==> config.mk <==
export PLATFORM = asap7
export DESIGN_NAME = bitbrick_flat
export DESIGN_NICKNAME = d
export VERILOG_FILES = /design/src/rtl/bitbrick_if.sv /design/src/rtl/bitbrick.sv /design/src/flat_wrapper.sv
export SDC_FILE = /design/constraint.sdc
export NUM_CORES = 1
export LEC_CHECK = 0
export ABC_AREA = 1
export BUFFER_PORTS_ARGS = -buffer_cell BUFx2_ASAP7_75t_R
export CAP_MARGIN = 0
export CORE_ASPECT_RATIO = 1.5
export CORE_MARGIN = 1
export CORE_UTILIZATION = 35
export CORNER = BC
export CTS_CLUSTER_DIAMETER = 50
export DETAILED_ROUTE_END_ITERATION = 7
export GPL_TIMING_DRIVEN = 0
export PLACE_DENSITY_LB_ADDON = 0.2
export REMOVE_ABC_BUFFERS = 1
export SETUP_SLACK_MARGIN = 50.0
export SYNTH_ARGS = -nofsm -noshare
export SYNTH_HDL_FRONTEND = slang
export SYNTH_SLANG_ARGS = --single-unit
==> constraint.sdc <==
# times in ps, capacitances in fF
create_clock -name clk -period 395 [get_ports clk]
set_input_delay 19.75 -clock clk [delete_from_list [all_inputs] [get_ports clk]]
set_output_delay 19.75 -clock clk [all_outputs]
set_load 0.5 [all_outputs]
==> src/rtl/bitbrick_if.sv <==
// Operand/result bundle for one bitbrick cell.
// Only clk and rst sit outside it.
interface bitbrick_if;
    logic       en;
    logic [1:0] a;
    logic [1:0] b;
    logic [1:0] sel;
    logic [1:0] sh;
    logic [3:0] p;
    logic [3:0] p_q;
    logic [7:0] p_sh_q;
    logic       valid_q;

    modport master (
        output en, a, b, sel, sh,
        input  p, p_q, p_sh_q, valid_q
    );

    modport slave (
        input  en, a, b, sel, sh,
        output p, p_q, p_sh_q, valid_q
    );
endinterface

==> src/rtl/bitbrick.sv <==
// 2x2 multiplier cell with per-operand signedness.
// Provides a combinational product and a registered, 2*sh-shifted copy for fusion trees.
module bitbrick (
    input logic       clk,
    input logic       rst,
    bitbrick_if.slave bus
);
    logic              a_sgn;
    logic              b_sgn;
    logic signed [5:0] a_ext;
    logic signed [5:0] b_ext;
    logic signed [5:0] prod;
    logic              res_sgn;
    logic [7:0]        p_ext;
    logic [7:0]        p_sh;

    // sel: 00 s*s, 01 u*u, 10 s*u, 11 u*s
    assign a_sgn   = ~bus.sel[0];
    assign b_sgn   = ~(bus.sel[1] ^ bus.sel[0]);
    assign a_ext   = {{4{a_sgn & bus.a[1]}}, bus.a};
    assign b_ext   = {{4{b_sgn & bus.b[1]}}, bus.b};
    assign prod    = a_ext * b_ext;
    assign bus.p   = prod[3:0];

    assign res_sgn = (bus.sel != 2'b01);
    assign p_ext   = {{4{res_sgn & bus.p[3]}}, bus.p};
    assign p_sh    = p_ext << {bus.sh, 1'b0};

    always_ff @(posedge clk or posedge rst) begin
        if (rst) begin
            bus.p_q     <= 4'd0;
            bus.p_sh_q  <= 8'd0;
            bus.valid_q <= 1'b0;
        end else begin
            bus.valid_q <= bus.en;
            if (bus.en) begin
                bus.p_q    <= bus.p;
                bus.p_sh_q <= p_sh;
            end
        end
    end
endmodule

==> src/flat_wrapper.sv <==
// flat-port wrapper written by rule: the top's interface ports become plain ports
module bitbrick_flat 
  (clk, rst, bus_en, bus_a, bus_b, bus_sel, bus_sh, bus_p, bus_p_q, bus_p_sh_q, bus_valid_q);
  bitbrick_if bus_i ();
  input logic clk;
  input logic rst;
  input wire logic [$bits(bus_i.en)-1:0] bus_en;
  input wire logic [$bits(bus_i.a)-1:0] bus_a;
  input wire logic [$bits(bus_i.b)-1:0] bus_b;
  input wire logic [$bits(bus_i.sel)-1:0] bus_sel;
  input wire logic [$bits(bus_i.sh)-1:0] bus_sh;
  output wire logic [$bits(bus_i.p)-1:0] bus_p;
  output wire logic [$bits(bus_i.p_q)-1:0] bus_p_q;
  output wire logic [$bits(bus_i.p_sh_q)-1:0] bus_p_sh_q;
  output wire logic [$bits(bus_i.valid_q)-1:0] bus_valid_q;
  assign bus_i.en = bus_en;
  assign bus_i.a = bus_a;
  assign bus_i.b = bus_b;
  assign bus_i.sel = bus_sel;
  assign bus_i.sh = bus_sh;
  assign bus_p = bus_i.p;
  assign bus_p_q = bus_i.p_q;
  assign bus_p_sh_q = bus_i.p_sh_q;
  assign bus_valid_q = bus_i.valid_q;
  bitbrick u_core (.clk(clk), .rst(rst), .bus(bus_i));
endmodule
## After elaboration in Yosys (flattened, before gate mapping)

Index checks and enable logic that the tools add are counted.
W data, S select, Z words.

- Bitwise gates (word level): 6
- Equal/unequal tests: 1
- Shifts and indexed selects: 1
- $mul: 1

Operators by type and width:

| operator | number |
|---|---|
| $shl A8 B3 Y8 | 1 |
| $mul A3 B3 Y4 | 1 |
| $and A1 B1 Y1 | 3 |
| $ne A2 B1 Y1 const B | 1 |
| $not A1 Y1 | 2 |
| $xor A1 B1 Y1 | 1 |

- Word-level logic and storage cells: 12
- Output and inout port bits: 17
- Register bits: 13
- Bits of input ports: 11

## Longest topological paths before layout

Gate-level depths: netlist of run 1.

- Depth after elaboration: 6
- Mapped depth: 12
- Mapped depth without buffers: 12

## Worst setup path before layout of run 1

No wires, ideal clock.

- Kind: input to register
- Start point: input port bus_sel[0]
- End point: register u_core.bus.p_sh_q[6] (netlist name)
- Library setup time: 15.1 ps
- Setup slack: 156.9 ps
- Required time: 379.9 ps
- Stages: 12
- Path buffers: 0
- Arrival time: 223.0 ps
- Cells stage by stage: INVx2 -> NOR2x2 -> NOR2x2 -> AO21x1 -> NAND2x1 -> XOR2x2 -> FAx1 -> NOR2x1 -> AO21x1 -> INVx1 -> NAND2x1 -> AOI21x1

- Elaborated cells between the ends (all ways): 9
- Those cells by class: mul: 1; eq/ne: 1; shift: 1; bitwise: 6

RTL lines:

| element | RTL line | source |
|---|---|---|
| from (decl) | flat_wrapper.sv:10 | `input wire logic [$bits(bus_i.sel)-1:0] bus_sel;` |
| $xor A1 B1 Y1 | bitbrick.sv:19 | `assign b_sgn = ~(bus.sel[1] ^ bus.sel[0]);` |
| $not A1 Y1 | bitbrick.sv:19 |  |
| $and A1 B1 Y1 | bitbrick.sv:21 | `assign b_ext = {{4{b_sgn & bus.b[1]}}, bus.b};` |
| $mul A3 B3 Y4 * | bitbrick.sv:22 | `assign prod = a_ext * b_ext;` |
| via bus_p[2] | flat_wrapper.sv:12 | `output wire logic [$bits(bus_i.p)-1:0] bus_p;` |
| $shl A8 B3 Y8 * | bitbrick.sv:27 | `assign p_sh = p_ext << {bus.sh, 1'b0};` |

Mark *: on every way through the listed nets, which the timed path passes. The rest lies on a longest branch.
A chain may end at the register's enable or synchronous reset.

## Worst setup path after layout of run 1

- Start point: input port bus_sel[0]
- End point: output port bus_p[2]

- Word-level cells in the longest chain between the ends: 4
- Elaborated cells between the ends (all ways): 6
- Those cells by class: mul: 1; bitwise: 5

RTL lines:

| element | RTL line |
|---|---|
| $xor A1 B1 Y1 | bitbrick.sv:19 |
| $not A1 Y1 | bitbrick.sv:19 |
| $and A1 B1 Y1 | bitbrick.sv:21 |
| $mul A3 B3 Y4 * | bitbrick.sv:22 |
| to (decl) | flat_wrapper.sv:12 |

Every way passes the cells marked *; elsewhere a longest branch is shown, timed or not.

==> metrics.txt, run 1 <==
critical path type input port to primary output; synth unique cells 22; Hold Crit Class input port to flip-flop; global route hottest layer M3; Total GRT Usage 0.05019; vias in the first global route between 900 and 1000; Worst Path Required 375 ps; CP Launch Type input port; TritonCTS clock tree done; hold path startpoint bus_en; terminus of the critical flop-to-flop path u_core.bus.p_sh_q[7]; largest delay contributor family on the critical path adder cells; grt total ovfl 0; P_int 0.00007839 W; Synth Instances ~110; register area share after synthesis 0.3650; Crit-path slowest cell FAx1; VDD IR max between 2 and 2.5 mV; Sw Share 0.3775; FF-to-FF path depth 3; final worst-path cycle share 0.6376; Post-CTS Repair Setup Buffers 0; cts bufs inserted 3; root buffer cell BUFx2; die width 7.071 um; Seq pwr share 0.371; GRT M3 Usage 0.1152; vias per cell 4.771; Combinational Power Share 0.393; r2r startpoint u_core.bus.p_sh_q[7]; CTS sink count 13; hold depth 1; Max Cap Violations 0; final setup violation count 0; worst-case register-to-register setup slack about 310 ps; clock buffer depth 2; DR WL/cell around 1.2 um; Final HPWL DP about 220 um; CP arrival around 230 ps; CP max FO 4; ANT cells 0; yosys synthesis warning count 1; boundary pin count 28; Levels on crit path 9; Power Density roughly 7100 nW/um^2; placed instance area about 17 um^2; share of layout cells above drive strength 1 0.3129; RSZ-0062 raised after global routing no; final instance area 17.64 um^2; DR pass1 iterations 2; crit path cell chain BUFx2, INVx2, NOR2x2, NOR2x2, AO21x1, NAND2x1, XOR2x2, FAx1, BUFx2; skew final 0 ps; Tmin final between 200 and 300 ps; actual slew at the worst max-slew pin 85.11 ps; DRT antenna net count 0; clock latency on the worst-skew pair between 30 and 40 ps; Hold Vio Cnt, Final 0; setup TNS 0 ps; initial drt markers 28; synth-to-layout area growth 30.67%; die footprint roughly 68 um^2; status finished clean; f_max roughly 4000 MHz; H-Tree Depth 1; CP Buf/Inv Count 3; Leakage 7.969 nW; Initial Util 0.3688; endpoint class of the critical path primary output; core area about 37 um^2; Psw approximately 0.000048 W; CTS Hold Buffers Added 0; mapped cell area between 10 and 15 um^2; Clock power frac 0.236; Placer Congestion a little under 0.5; Final Max Slew Viols 0; first-pass GRT wire length around 430 um; Filler cells about 210; routed vias between 900 and 1000; Worst-path clk slew around 17 ps; GR Util M2 0.08087; post-CTS resize count 0; GR Util M4 0.01356; hold path endpoint u_core.bus.valid_q; chip height 9.607 um; Site Rows 27; Nets 160; Routed WL about 250 um; largest net degree at the start of global routing 14; CP max stage delay approximately 69 ps; syn avg cell area 0.1262 um^2; worst rel slew slack 0.7340; drc violations 0; number of buffers inserted by port buffering 27; Synth Register Bits 13
[cell usage in the layout (no fill, tap or decap), drive strengths merged]
| cell | netlist | final |
|---|---|---|
| BUF | 3 | 31 |
| AO32 | 2 | 2 |
| TIEHI | 1 | 13 |
| AND5 | 1 | 1 |
| NAND2 | 12 | 12 |
| AND2 | 4 | 4 |
| INV | 26 | 26 |
| FA | 1 | 1 |
| NAND3 | 2 | 2 |
| AO22 | 1 | 1 |
| XNOR2 | 1 | 1 |
| XOR2 | 1 | 1 |
| AO21 | 9 | 9 |
| NOR2 | 11 | 11 |
| DFFASRHQN | 13 | 13 |
| AOI21 | 8 | 8 |
| OAI21 | 9 | 9 |
| AND3 | 2 | 2 |
[worst max-delay path by stage]
stage,startpoint,to,slack (ps)
2_1_floorplan,bus_sel[0],u_core.bus.p_sh_q[2],157
3_3_place_gp,bus_sel[0],u_core.bus.p_sh_q[6],119
3_5_place_dp,bus_sel[0],u_core.bus.p_sh_q[6],116
4_1_cts,bus_sel[0],bus_p[2],141
5_1_grt,bus_sel[0],bus_p[2],135
6_report,bus_sel[0],bus_p[2],143
[registers in the layout, indices dropped and copies added (netlist names)]
register            flops
u_core.bus.p_q          4
u_core.bus.p_sh_q       8
u_core.bus.valid_q      1
[routing by layer]
| metal | vias up | routed length [um] |
|---|---|---|
| M1 | 393 | - |
| M2 | 508 | 75 |
| M3 | 41 | 141 |
| M4 | 17 | 14 |
| M5 | 0 | 18 |
| M6 | 0 | 0 |
| M7 | - | 0 |
[cell families after synthesis]
group                      after synthesis  share of synthesized area
and+or+nand+nor                         32                     0.2559
AOI/OAI and AO/OA                       29                     0.2322
buffers and inverters                   29                     0.1037
DFF                                     13                     0.3650
xor gates and xnor gates                 2                    0.02484
adders and majority gates                1                    0.01512
other                                    1                   0.003240
[through the flow]
step                hold slack (ps)  cells  utilization  setup WS (ps)   power (W)
finish                        1.851    201       0.4819          143.1   0.0001259
global route                  2.328    201       0.4819          134.6   0.0001315
CTS                           2.442    201       0.4819          141.3   0.0001272
detailed placement            38.95    197       0.4739          115.7  0.00009815
global placement              38.13    197       0.4739          119.2  0.00009721
floorplan                     9.778    116            -          157.1  0.00008066
[Yosys cell counts (all sizes together)]
cell type / n / share of area
INV: 26 / 0.087
DFFASRHQN: 13 / 0.37
NAND2: 12 / 0.095
NOR2: 11 / 0.080
AO21: 9 / 0.058
OAI21: 9 / 0.078
AOI21: 8 / 0.069
AND2: 4 / 0.026
BUF: 3 / 0.016
AND3: 2 / 0.013
AO32: 2 / 0.017
NAND3: 2 / 0.033
AND5: 1 / 0.0086
AO22: 1 / 0.0097
FA: 1 / 0.015
TIEHI: 1 / 0.0032
XNOR2: 1 / 0.013
XOR2: 1 / 0.012
[layout make-up]
class                           instances  area, um^2  area share
Inverter                               26       1.181     0.06694
Clock buffer                            4      0.2916     0.01653
Tap cell                               54       1.575     0.08926
Timing Repair Buffer                   27       1.968      0.1116
Sequential cell                        13       4.928      0.2793
Tie cell                               13      0.5686     0.03223
Multi-Input combinational cell         64       7.130      0.4041
[power groups by stage]
stage	registers (W)	logic, W	clock network [W]
after floorplan	0.0000475	0.0000331	0
after CTS	0.0000468	0.0000504	0.0000300
after global placement	0.0000477	0.0000495	0
after detailed placement	0.0000478	0.0000503	0
after global routing	0.0000470	0.0000527	0.0000317
final	0.0000468	0.0000495	0.0000297
Note: power is estimated with default switching activity, not from simulation.
==> run 2, diff against run 1 <==
- clock period: 395 -> 220 ps (I/O delays scaled with it)
==> run 2 against run 1 <==
Net effect: total power up 91%; register-to-register slack worse by 180 ps; worst hold slack worse by 1.5 ps; wire length up 5.2%; via count up 3.2%; design area up 6.7%; critical path type is now input port to flip-flop; largest power group unchanged.
==> metrics.txt, run 2 (synthesis gave the netlist of run 1 again) <==
Hold Crit Class input port to flip-flop; global route hottest layer M3; crit path cell chain BUFx12f, INVx3, OAI21x1, NOR2x2, AO21x1, NAND2x1, XOR2x2, FAx1, BUFx3, NOR2x1, AO21x1, INVx1, NAND2x1, AOI21x1; Clock power frac 0.222 (-0.014); CP Launch Type input port; hold path startpoint bus_en; synth-to-layout area growth 39.42%; DR pass1 iterations 2 (unchanged); root buffer cell BUFx2; Largest Register u_core.bus.p_sh_q; Routed WL 263 um (+5.2%); chip height 9.607 um (unchanged); FF-to-FF path depth 3 (unchanged); Tmin final between 150 and 200 ps; final worst-path cycle share 0.8768; largest net degree at the start of global routing 14 (unchanged); Final Power 0.0002403 W (+91%); hold path endpoint u_core.bus.p_sh_q[3]; core area 36.61 um^2 (unchanged); Largest regs u_core.bus.p_sh_q x8, u_core.bus.p_q x4, u_core.bus.valid_q x1; critical path type input port to flip-flop; TritonCTS clock tree done; grt total ovfl 0 (unchanged); setup TNS 0 ps (unchanged); Initial Util 0.3688 (unchanged); GR Util M2 0.08477 (+0.003904); CP max stage delay 35 ps (-34 ps); RSZ-0062 raised after global routing yes; Leakage 9.054 nW (+14%); ANT cells 0 (unchanged); H-Tree Depth 1 (unchanged); Final Max Slew Viols 0 (unchanged); DRT antenna net count 0 (unchanged); Seq pwr share 0.349 (-0.022); worst-case register-to-register setup slack 134 ps (-175 ps); vias per cell 4.714 (-1.2%); Final HPWL DP 220.9 um (unchanged); Site Rows 27 (unchanged); most frequent cells in the layout BUFx2, INVx1, DFFASRHQNx1, TIEHIx1, BUFx3; initial drt markers 14 (-50%); Psw 0.00008833 W (+86%); Filler cells 215 (+3.4%); first-pass GRT wire length 456 um (+7.3%); Hold Vio Cnt, Final 0 (unchanged); GRT M3 Usage 0.1255 (+0.01030); DR WL/cell 1.252 um (+0.69%); Non-Filler Instances 210 (+4.5%); die footprint 67.93 um^2 (unchanged); Reg area 4.928 um^2 (unchanged); CP max FO 4 (unchanged); Placer Congestion 0.4826 (unchanged); actual slew at the worst max-slew pin 79.77 ps (-5.340 ps); final setup margin 27.10 ps (-116.0 ps); final setup violation count 0 (unchanged); CP arrival 210 ps (-22 ps); Power Density 12770 nW/um^2 (+79%); Crit-path slowest cell FAx1; cts bufs inserted 3 (unchanged); GR Util M4 0.01479 (+0.001232); Sw Share 0.3676 (-0.009923); CTS sink count 13 (unchanged); routed vias 990 (+3.2%); Nets 169 (+5.6%); vias in the first global route 1081 (+8.9%); r2r startpoint u_core.bus.p_sh_q[7]; placed cells 197 (unchanged); Worst-path clk slew 17 ps (about the same); number of buffers inserted by port buffering 27 (unchanged); worst rel slew slack 0.7507 (+0.01669); status finished clean; skew final 0 ps (unchanged); clock latency on the worst-skew pair 30 ps (about the same); P_int 0.0001520 W (+94%); Total GRT Usage 0.05353 (+0.003339); Setup WS pre-CTS -50.54 ps (-166.3 ps); clock buffer depth 2 (unchanged); Combinational Power Share 0.428 (+0.035); share of layout cells above drive strength 1 0.3590 (+0.04605); drc violations 0 (unchanged); f_max approximately 5200 MHz; Max Cap Violations 0 (unchanged); die width 7.071 um (unchanged); terminus of the critical flop-to-flop path u_core.bus.p_sh_q[7]; endpoint class of the critical path flip-flop; multi-input gate area in the final layout 7.188 um^2 (+0.82%); number of flip-flops in the largest register 8 (unchanged); Worst Path Required 237 ps (-139 ps); commonest non-fill, non-tap cell in the layout BUFx2; boundary pin count 28 (unchanged); hold depth 2 (+1); VDD IR max 4.706 mV (+91%)
==> run 2: changes by cell type in the layout (fill, tap and decap cells not counted), sizes merged <==
cell,previous run,this run
BUF,31,40
==> run 2: repair_timing <==
action,4_1_cts,5_1_grt
hold endpoints to repair,14,0
pin swaps,10,5
setup endpoints to repair,10,9
setup buffers,7,0
hold buffers,2,0
gates resized for setup,15,0
==> run 2: through the flow <==
stage               hold WS (ps)  utilization  area [um^2]
floorplan                  1.028            -        13.81
global placement           29.38       0.4739        17.35
detailed placement         30.30       0.4739        17.35
CTS                       0.2893       0.5141        18.82
global route              0.7502       0.5141        18.82
finish                    0.3155       0.5141        18.82
==> run 2: power by group through the flow <==
stage	Sequential [W]	Combinational [W]	Clock [W]
final	0.0000840	0.000103	0.0000534
after global routing	0.0000844	0.000109	0.0000570
after CTS	0.0000841	0.000104	0.0000539
after detailed placement	0.0000859	0.0000903	0
after global placement	0.0000857	0.0000889	0
after floorplan	0.0000853	0.0000595	0
==> run 2: how the worst max path moves through the flow <==
stage / startpoint / endpoint / slack, ps / cells after the start
after floorplan: bus_sel[0] / u_core.bus.p_sh_q[2] / -9 / 11
after global placement: bus_sel[0] / u_core.bus.p_sh_q[6] / -47 / 13
after detailed placement: bus_sel[0] / u_core.bus.p_sh_q[6] / -51 / 13
after CTS: bus_sel[1] / u_core.bus.p_sh_q[7] / 23 / 14
after global routing: bus_sel[1] / u_core.bus.p_sh_q[6] / 20 / 14
final: bus_sel[1] / u_core.bus.p_sh_q[6] / 27 / 14
==> run 2: area by class of cell <==
class                      instances  share of cell area
tie                               13             0.03021
clock buffer                       4             0.01549
multi-input combinational         64              0.3819
timing repair buffer              36              0.1611
sequential                        13              0.2618
tap                               54             0.08366
inverter                          26             0.06584
==> run 2: per-layer routing <==
layer  vias to the layer above  wire, um
M4                          17        14
M2                         525        77
M5                           0        20
M3                          37       151
M6                           0         0
M1                         411         -
M7                           -         0
==> run 2: critical path, delay by kind of cell <==
| family | cells | cell delay, ps |
|---|---|---|
| buffers and inverters | 4 | 42 |
| AND/OR/NAND/NOR | 4 | 39 |
| AO/OA/AOI/OAI | 4 | 54 |
| adder cells (fa/ha/maj) | 1 | 35 |
| XOR/XNOR | 1 | 27 |
==> run 3, diff against run 2 <==
- CORE_ASPECT_RATIO: 1.5 -> 2
==> run 3 against run 2 <==
Net effect: largest cell class unchanged; wire length fell by 4.9%; largest power group unchanged; combinational power barely moved; first-iteration DRC count is 14% higher; clock power decreased by 2%; clock-buffer cell count did not move.
==> metrics.txt, run 3 (synthesis gave the netlist of run 1 again) <==
critical path type input port to flip-flop; Tmin final 193.6 ps (+0.7344 ps); most frequent cells in the layout BUFx2, INVx1, DFFASRHQNx1, TIEHIx1; Nets 169 (unchanged); Worst Path Required 237 ps (about the same); first-pass GRT wire length 428 um (-6.1%); VDD IR max 3.369 mV (-28%); DR pass1 iterations 2 (unchanged); CP max stage delay 34 ps (about the same); clock latency on the worst-skew pair 30 ps (about the same); Setup WS pre-CTS -54.50 ps (-3.958 ps); largest net degree at the start of global routing 14 (unchanged); final core utilization 0.5117 (-0.002419); chip height 10.78 um (+12%); Worst-path clk slew 17 ps (about the same); CTS sink count 13 (unchanged); vias per cell 4.523 (-4.1%); DR WL/cell 1.136 um (-9.3%); die width 6.391 um (-9.6%); Largest regs u_core.bus.p_sh_q x8, u_core.bus.p_q x4, u_core.bus.valid_q x1; Max Cap Violations 0 (unchanged); endpoint class of the critical path flip-flop; Routed WL 250 um (-4.9%); number of buffers inserted by port buffering 27 (unchanged); f_max 5164 MHz (-0.38%); status finished clean; final setup violation count 0 (unchanged); ANT cells 0 (unchanged); CP max FO 4 (unchanged); Hold Crit Class input port to flip-flop; Crit-path slowest cell FAx1; Hold Vio Cnt, Final 0 (unchanged); H-Tree Depth 1 (unchanged); cts bufs inserted 3 (unchanged); grt total ovfl 0 (unchanged); CP arrival 210 ps (about the same); final worst-path cycle share 0.8801 (+0.003338); share of layout cells above drive strength 1 0.3590 (unchanged); Final HPWL DP 201 um (-9.0%); RSZ-0062 raised after global routing yes; Placer Congestion 0.4983 (+3.3%); setup TNS 0 ps (unchanged); Largest Register u_core.bus.p_sh_q; worst rel slew slack 0.7503 (about the same); placed cells 207 (+5.1%); DRT antenna net count 0 (unchanged); Total GRT Usage 0.04797 (-0.005557); initial drt markers 16 (+2); drc violations 0 (unchanged); Initial Util 0.3617 (-0.007064); Power Density 12490 nW/um^2 (-2.2%); crit path cell chain BUFx12f, INVx3, OAI21x1, NOR2x2, AO21x1, NAND2x1, XOR2x2, FAx1, BUFx3, NOR2x1, AO21x1, INVx1, NAND2x1, AOI21x1; vias in the first global route 997 (-7.8%); CP Launch Type input port; die footprint 68.91 um^2 (+1.4%); final setup margin 26.37 ps (-0.7344 ps); routed vias 995 (+0.51%); commonest non-fill, non-tap cell in the layout BUFx2; TritonCTS clock tree done; skew final 0 ps (unchanged); Final Max Slew Viols 0 (unchanged); number of flip-flops in the largest register 8 (unchanged); actual slew at the worst max-slew pin 79.92 ps (+0.1469 ps); synth-to-layout area growth 41.47%; Non-Filler Instances 220 (+4.8%); core area 37.32 um^2 (+2.0%); Site Rows 32 (+19%); Leakage 9.035 nW (-0.21%); clock buffer depth 2 (unchanged); root buffer cell BUFx2; boundary pin count 28 (unchanged)
run 3: cell types whose count changed in the layout (fill, tap and decap cells not counted):
cell | previous run | this run
BUFx2 | 28 | 29
BUFx3 | 10 | 9
run 3: layout make-up:
cell class                 count  area [um^2]
timing repair buffer          36        3.018
sequential                    13        4.928
inverter                      26        1.239
multi-input combinational     64        7.188
tap                           64        1.866
fill                         209        18.23
tie                           13       0.5686
clock buffer                   4       0.2916
run 3: critical path, delay by kind of cell:
family                     cells  cell delay (ps)
AOI/OAI and AO/OA              4               55
buffers and inverters          4               42
and+or+nand+nor                4               39
adders and majority gates      1               34
xor gates and xnor gates       1               27
run 3: repair_timing:
item                                   in CTS  in global routing
endpoints found under the hold margin      14                  0
setup buffers                               6                  1
hold buffers                                2                  0
setup endpoints to repair                  10                 10
pin swaps                                   8                  4
gates resized for setup                    14                  0
run 3: power breakdown:
group	switching, W	internal, W	total (W)
logic	0.0000539	0.0000482	0.000102
registers	0.00000487	0.0000790	0.0000839
clock network	0.0000284	0.0000242	0.0000525
total	0.0000872	0.000151	0.000239
run 3: worst paths after layout:
kind | startpoint | end | slack, ps | cells past startpoint
worst max-delay path | bus_sel[1] | u_core.bus.p_sh_q[6] | 26 | 14
worst min-delay path | bus_sh[1] | u_core.bus.p_sh_q[7] | 0.8 | 3
worst max register to register | u_core.bus.p_sh_q[6] | u_core.bus.p_sh_q[6] | 135 | 3
worst min register to register | u_core.bus.p_sh_q[3] | u_core.bus.p_sh_q[3] | 39 | 1
max in group asynchronous | rst | u_core.bus.p_sh_q[4] | 197 | 3
min in group asynchronous | rst | u_core.bus.valid_q | 8 | 3
run 3: stage by stage:
stage / power [W] / hold slack, ps / cell area (um^2)
after floorplan: 0.0001448 / 1.028 / 13.81
after CTS: 0.0002403 / 0.6394 / 19.01
final: 0.0002386 / 0.8469 / 19.10
after detailed placement: 0.0001755 / 30.62 / 17.64
after global routing: 0.0002478 / 0.9137 / 19.10
after global placement: 0.0001751 / 30.47 / 17.64
run 3: layer usage:
layer,routed length [um],GRT usage,vias to the layer above
M1,-,-,411
M6,0,0,0
M4,15,0.01505,10
M5,9,0.01852,0
M7,0,0,-
M3,125,0.09281,36
M2,100,0.1078,538
